File: config.mk
export PLATFORM = ihp-sg13g2
export DESIGN_NAME = control_unit
export DESIGN_NICKNAME = d
export VERILOG_FILES = /design/src/rtl/control_pkg.sv /design/src/rtl/control_decode.sv /design/src/rtl/control_unit.sv
export SDC_FILE = /design/constraint.sdc
export NUM_CORES = 1
export LEC_CHECK = 0
export BUFFER_PORTS_ARGS = -buffer_cell sg13g2_buf_2
export CAP_MARGIN = 10
export CORE_AREA = 24 24 87 90
export DETAILED_ROUTE_END_ITERATION = 7
export DIE_AREA = 0 0 111 114
export GPL_ROUTABILITY_DRIVEN = 0
export PLACE_DENSITY = 0.41
export SLEW_MARGIN = 0
export SYNTH_ARGS = -nofsm -noshare
export SYNTH_HDL_FRONTEND = slang
export SYNTH_SLANG_ARGS = --single-unit
export TNS_END_PERCENT = 50
File: constraint.sdc
create_clock -name clk -period 0.8 [get_ports clk]
set_input_delay 0.16 -clock clk [delete_from_list [all_inputs] [get_ports clk]]
set_output_delay 0.16 -clock clk [all_outputs]
set_load 0.01 [all_outputs]
File: src/rtl/control_pkg.sv
// -----------------------------------------------------------------------------
// control_pkg
// Shared definitions for the RV32I main decoder: opcode constants, ALUOp
// class encodings and the ctrl_t bundle carried from decode to the output
// register.
// -----------------------------------------------------------------------------
package control_pkg;

    localparam int OPCODE_W = 7;
    localparam int ALUOP_W  = 2;

    // RV32I major opcodes (instruction bits [6:0])
    localparam logic [OPCODE_W-1:0] OP_R      = 7'b0110011;
    localparam logic [OPCODE_W-1:0] OP_IMM    = 7'b0010011;
    localparam logic [OPCODE_W-1:0] OP_LOAD   = 7'b0000011;
    localparam logic [OPCODE_W-1:0] OP_STORE  = 7'b0100011;
    localparam logic [OPCODE_W-1:0] OP_BRANCH = 7'b1100011;
    localparam logic [OPCODE_W-1:0] OP_JAL    = 7'b1101111;
    localparam logic [OPCODE_W-1:0] OP_JALR   = 7'b1100111;
    localparam logic [OPCODE_W-1:0] OP_AUIPC  = 7'b0010111;
    localparam logic [OPCODE_W-1:0] OP_LUI    = 7'b0110111;

    // ALU operation classes handed to the downstream ALU control block
    localparam logic [ALUOP_W-1:0] ALUOP_ADD = 2'b00;
    localparam logic [ALUOP_W-1:0] ALUOP_BR  = 2'b01;
    localparam logic [ALUOP_W-1:0] ALUOP_R   = 2'b10;
    localparam logic [ALUOP_W-1:0] ALUOP_I   = 2'b11;

    // All control outputs of the decoder, bundled
    typedef struct packed {
        logic [ALUOP_W-1:0] alu_op;
        logic               reg_write;
        logic               branch;
        logic               mem_read;
        logic               mem_write;
        logic               alu_src;
        logic               mem_to_reg;
        logic               jump;
        logic               illegal;
    } ctrl_t;

    localparam ctrl_t CTRL_ZERO = '{
        alu_op:     ALUOP_ADD,
        reg_write:  1'b0,
        branch:     1'b0,
        mem_read:   1'b0,
        mem_write:  1'b0,
        alu_src:    1'b0,
        mem_to_reg: 1'b0,
        jump:       1'b0,
        illegal:    1'b0
    };

endpackage

File: src/rtl/control_decode.sv
// -----------------------------------------------------------------------------
// control_decode
// Purely combinational opcode decoder. Produces the full ctrl_t bundle from
// the opcode; a bubble (valid_in=0) yields an all-zero bundle.
// Ports:
//   valid_in  in   opcode carries a real instruction this cycle
//   opcode    in   instruction bits [6:0]
//   ctrl      out  decoded control bundle
// -----------------------------------------------------------------------------
module control_decode
    import control_pkg::*;
(
    input  logic                valid_in,
    input  logic [OPCODE_W-1:0] opcode,
    output ctrl_t               ctrl
);

    // Opcode to control-bundle decode; any unmatched (or X/Z) opcode falls
    // through to the default arm and is flagged illegal.
    always_comb begin
        ctrl = CTRL_ZERO;
        if (valid_in) begin
            case (opcode)
                OP_R: begin
                    ctrl.alu_op    = ALUOP_R;
                    ctrl.reg_write = 1'b1;
                end
                OP_IMM: begin
                    ctrl.alu_op    = ALUOP_I;
                    ctrl.reg_write = 1'b1;
                    ctrl.alu_src   = 1'b1;
                end
                OP_LOAD: begin
                    ctrl.alu_op     = ALUOP_ADD;
                    ctrl.reg_write  = 1'b1;
                    ctrl.mem_read   = 1'b1;
                    ctrl.alu_src    = 1'b1;
                    ctrl.mem_to_reg = 1'b1;
                end
                OP_STORE: begin
                    ctrl.alu_op    = ALUOP_ADD;
                    ctrl.mem_write = 1'b1;
                    ctrl.alu_src   = 1'b1;
                end
                OP_BRANCH: begin
                    ctrl.alu_op = ALUOP_BR;
                    ctrl.branch = 1'b1;
                end
                OP_JAL: begin
                    ctrl.alu_op    = ALUOP_ADD;
                    ctrl.reg_write = 1'b1;
                    ctrl.jump      = 1'b1;
                end
                OP_JALR: begin
                    ctrl.alu_op    = ALUOP_ADD;
                    ctrl.reg_write = 1'b1;
                    ctrl.alu_src   = 1'b1;
                    ctrl.jump      = 1'b1;
                end
                OP_AUIPC, OP_LUI: begin
                    ctrl.alu_op    = ALUOP_ADD;
                    ctrl.reg_write = 1'b1;
                    ctrl.alu_src   = 1'b1;
                end
                default: begin
                    ctrl         = CTRL_ZERO;
                    ctrl.illegal = 1'b1;
                end
            endcase
        end else begin
            ctrl = CTRL_ZERO;
        end
    end

endmodule

File: src/rtl/control_unit.sv
// -----------------------------------------------------------------------------
// control_unit
// RV32I main decoder with registered outputs (one cycle latency). Decoding is
// done in control_decode; this level holds the output register, cleared
// asynchronously by rst_n.
// Ports:
//   clk        in   rising-edge clock
//   rst_n      in   asynchronous active-low reset
//   valid_in   in   opcode is a valid instruction this cycle
//   opcode     in   instruction bits [6:0]
//   ALUOp      out  ALU class (00 add, 01 branch cmp, 10 R funct, 11 I funct)
//   reg_write  out  write result to rd
//   branch     out  conditional branch
//   mem_read   out  data memory load
//   mem_write  out  data memory store
//   alu_src    out  1 = immediate operand B, 0 = rs2
//   mem_to_reg out  writeback from memory
//   jump       out  JAL/JALR
//   illegal    out  unknown opcode with valid_in=1
// -----------------------------------------------------------------------------
module control_unit
    import control_pkg::*;
(
    input  logic                clk,
    input  logic                rst_n,
    input  logic                valid_in,
    input  logic [OPCODE_W-1:0] opcode,
    output logic [ALUOP_W-1:0]  ALUOp,
    output logic                reg_write,
    output logic                branch,
    output logic                mem_read,
    output logic                mem_write,
    output logic                alu_src,
    output logic                mem_to_reg,
    output logic                jump,
    output logic                illegal
);

    ctrl_t ctrl_s;
    ctrl_t ctrl_r;

    control_decode u_decode (
        .valid_in (valid_in),
        .opcode   (opcode),
        .ctrl     (ctrl_s)
    );

    // Output register: captures the decoded bundle each edge, cleared at once by rst_n
    always_ff @(posedge clk or negedge rst_n) begin
        if (!rst_n) begin
            ctrl_r <= CTRL_ZERO;
        end else begin
            ctrl_r <= ctrl_s;
        end
    end

    assign ALUOp      = ctrl_r.alu_op;
    assign reg_write  = ctrl_r.reg_write;
    assign branch     = ctrl_r.branch;
    assign mem_read   = ctrl_r.mem_read;
    assign mem_write  = ctrl_r.mem_write;
    assign alu_src    = ctrl_r.alu_src;
    assign mem_to_reg = ctrl_r.mem_to_reg;
    assign jump       = ctrl_r.jump;
    assign illegal    = ctrl_r.illegal;

endmodule

==> summary.txt <==
Run status
  – Status: complete, no violations

Logic synthesis
  – Seq cells post-synth: 9
  – Synthesized area: 733 sq um
  – Mapped Nets: 49
  – Yosys top cell by area: dfrbpq_1
  – Largest family of logic cells by synthesized area: simple AND/OR/NAND/NOR gates
  – Sequential share of the synthesized area: 60.2%
  – Post-synthesis mux area share: 0%
  – Post-synth top area share: 60.2%
  – Post-Syn Instances: 39
  – Post-synthesis compound-gate area fraction: 7.17%
  – Number of distinct library cells after synthesis: 16
  – Syn Area/Cell: 18.8 sq um
  – Top cells by count, synth: dfrbpq_1 (9), nor2_1 (4), nor3_1 (4)
  – Post-synth top flop: dfrbpq_1
  – Cell with the most instances after synthesis: dfrbpq_1
  – Simple-gate share of the synthesized area: 30.2%
  – Synth warn: 1
  – Ranking of synthesized cells by area: dfrbpq_1 (60%), nor3_2 (6.7%), nor3_1 (5.0%)
  – Xor and xnor area share after synthesis: 0%

Detailed routing
  – Vias per cell: 5.13
  – Initial DRC count: 29
  – DR DRC count: 0
  – DRT Wirelength: 1580 um
  – DR pass1 iterations: 3
  – WL/cell: 23.3 um
  – Routed via count: 349
  – Detail Route Antenna Nets: 0

Final layout
  – ANT cells: 0
  – Non-Filler Instances: 68
  – Register area: 441 sq um
  – Fill cells: 272
  – Layout cell share with drive strength beyond 1: 39.7%
  – Nets@finish: 79
  – Multi-input logic area: 274 sq um
  – Fin area: 982 sq um
  – Area growth from synthesis to layout: 33.9%

CTS
  – Clock sinks: 9
  – Maximum clock path buffer count: 2
  – TritonCTS clock tree: built
  – Clock buffers created by TritonCTS: 3
  – Clock root buffer master: buf_2
  – H-tree depth: 1
  – Post-CTS Repair Setup Buffers: 0
  – Hold buffers post-CTS: 0
  – Clk pin slew, worst setup/hold paths: 0.05 ns
  – Post_cts resized: 0

Timing
  – Slew margin rel.: 93.6%
  – Max Slew Vio Count: 0
  – Final setup viols: 0
  – Fin crit share: 79.1%
  – TNS Setup: 0 ns
  – Peak Freq: 1.58 GHz
  – Max-fanout violation count: 0
  – Slew of the pin with the lowest slew margin: 0.160 ns
  – RSZ-0062 raised after global routing: false
  – Fin crit period: 0.633 ns
  – Final Hold Viols: 0

Placed design
  – Placed cells: 64
  – Number of buffers added on ports: 19
  – Post-DP Area: 949 sq um
  – Final HPWL from detailed placement: 1370 um

Setup path
  – Setup CP Type: in2reg
  – Max stage delay on crit path: 0.18 ns
  – Setup crit end kind: flop
  – Worst path bufs/invs: 1
  – CP max-delay cell: nand3b_1
  – Critical path launch point type: input pin
  – Worst EP required: 0.85 ns
  – Critical path cell sequence: buf_2 > nand3b_1 > nor3_2 > a21oi_2 > and3_1
  – Critical path arrival: 0.68 ns
  – CP top delay family: simple AND/OR/NAND/NOR gates
  – Crit Path Max Fanout: 5

Global route
  – Largest net degree at the start of global routing: 8
  – Gr busiest metal: Metal2
  – Metal3 Track Usage GR: 3.15%
  – Metal4 GRT Util: 0%
  – Grt total ovfl: 0
  – Global-route usage over all layers: 1.93%
  – Metal2 Usage GRT: 4.78%
  – Vias in the first global route: 373
  – Initial antenna violation count: 0
  – Wire length of the first global-routing pass: 2460 um

Power and ir drop
  – Maximum vdd ir drop: 2290 uV
  – PD cells: 859 nW/um^2
  – Total power: 0.000843 W
  – Leak: 179 nW

Floorplanning
  – Row cnt: 16
  – Core outline area: 3800 sq um
  – Die height: 114 um
  – Num tapcells: 0
  – Starting Density: 19.3%
  – DIE WIDTH: 111 um
  – Die area: 12,700 sq um
  – Ports: 20

Min path
  – Hold/Removal Path Class: in2reg

Job
  – Max Cap Viol: 0
report_power, final:
group	total [W]	switching (W)	internal, W
sequential	0.000612	0.000000764	0.000611
clock	0.000163	0.0000848	0.0000779
combinational	0.0000683	0.0000370	0.0000314
total	0.000843	0.000123	0.000721
state kept, by name, summed over array words and instances (netlist names):
signal     cells
jump           1
ALUOp          2
alu_src        1
illegal        1
branch         1
mem_read       1
mem_write      1
reg_write      1
routing by layer:
layer   wire length [um]  up-vias
Metal2               786      153
Metal1                 -      196
Metal3               794        0
Metal4                 0        0
Metal5                 0        -
metrics by stage:
| step | util, % | setup WS, ns | hold WS (ns) |
|---|---|---|---|
| 3_3_place_gp | 25.0 | 0.00776 | 0.307 |
| 5_1_grt | 25.8 | 0.108 | 0.137 |
| 6_report | 25.8 | 0.167 | 0.149 |
| 3_5_place_dp | 25.0 | 0.000351 | 0.311 |
| 4_1_cts | 25.8 | 0.171 | 0.146 |
| 2_1_floorplan | - | 0.150 | 0.216 |
kinds of logic after synthesis:
kind of cell	Yosys count
AND/OR/NAND/NOR	22
flip-flops	9
AO/OA/AOI/OAI	5
buffers and inverters	3
path summary, 6_finish.rpt:
path                       endpoint       from  cells after the start
max                         illegal  opcode[4]                      5
min                        mem_read  opcode[5]                      2
max in group asynchronous      jump      rst_n                      2
min in group asynchronous    branch      rst_n                      1
cell usage in the layout, fill, tap and decap left out:
cell,synthesis,routed
buf_2,0,22
dfrbpq_1,9,9
buf_1,1,7
nor3_1,4,4
nor2_1,4,4
nor3_2,3,3
nor2b_1,3,3
inv_1,2,3
nand2_1,3,3
nand3b_1,2,2
o21ai_1,2,2
nand2_2,1,1
a21oi_2,1,1
and3_1,1,1
and2_1,1,1
a21oi_1,1,1
a22oi_1,1,1
cell type report:
type | instances | area share [%]
clock buffer | 3 | 2.77
clock inverter | 1 | 0.555
inverter | 2 | 1.11
multi-input combinational | 27 | 27.9
sequential | 9 | 44.9
timing repair buffer | 26 | 22.7
(Power assumes the default switching activity.)
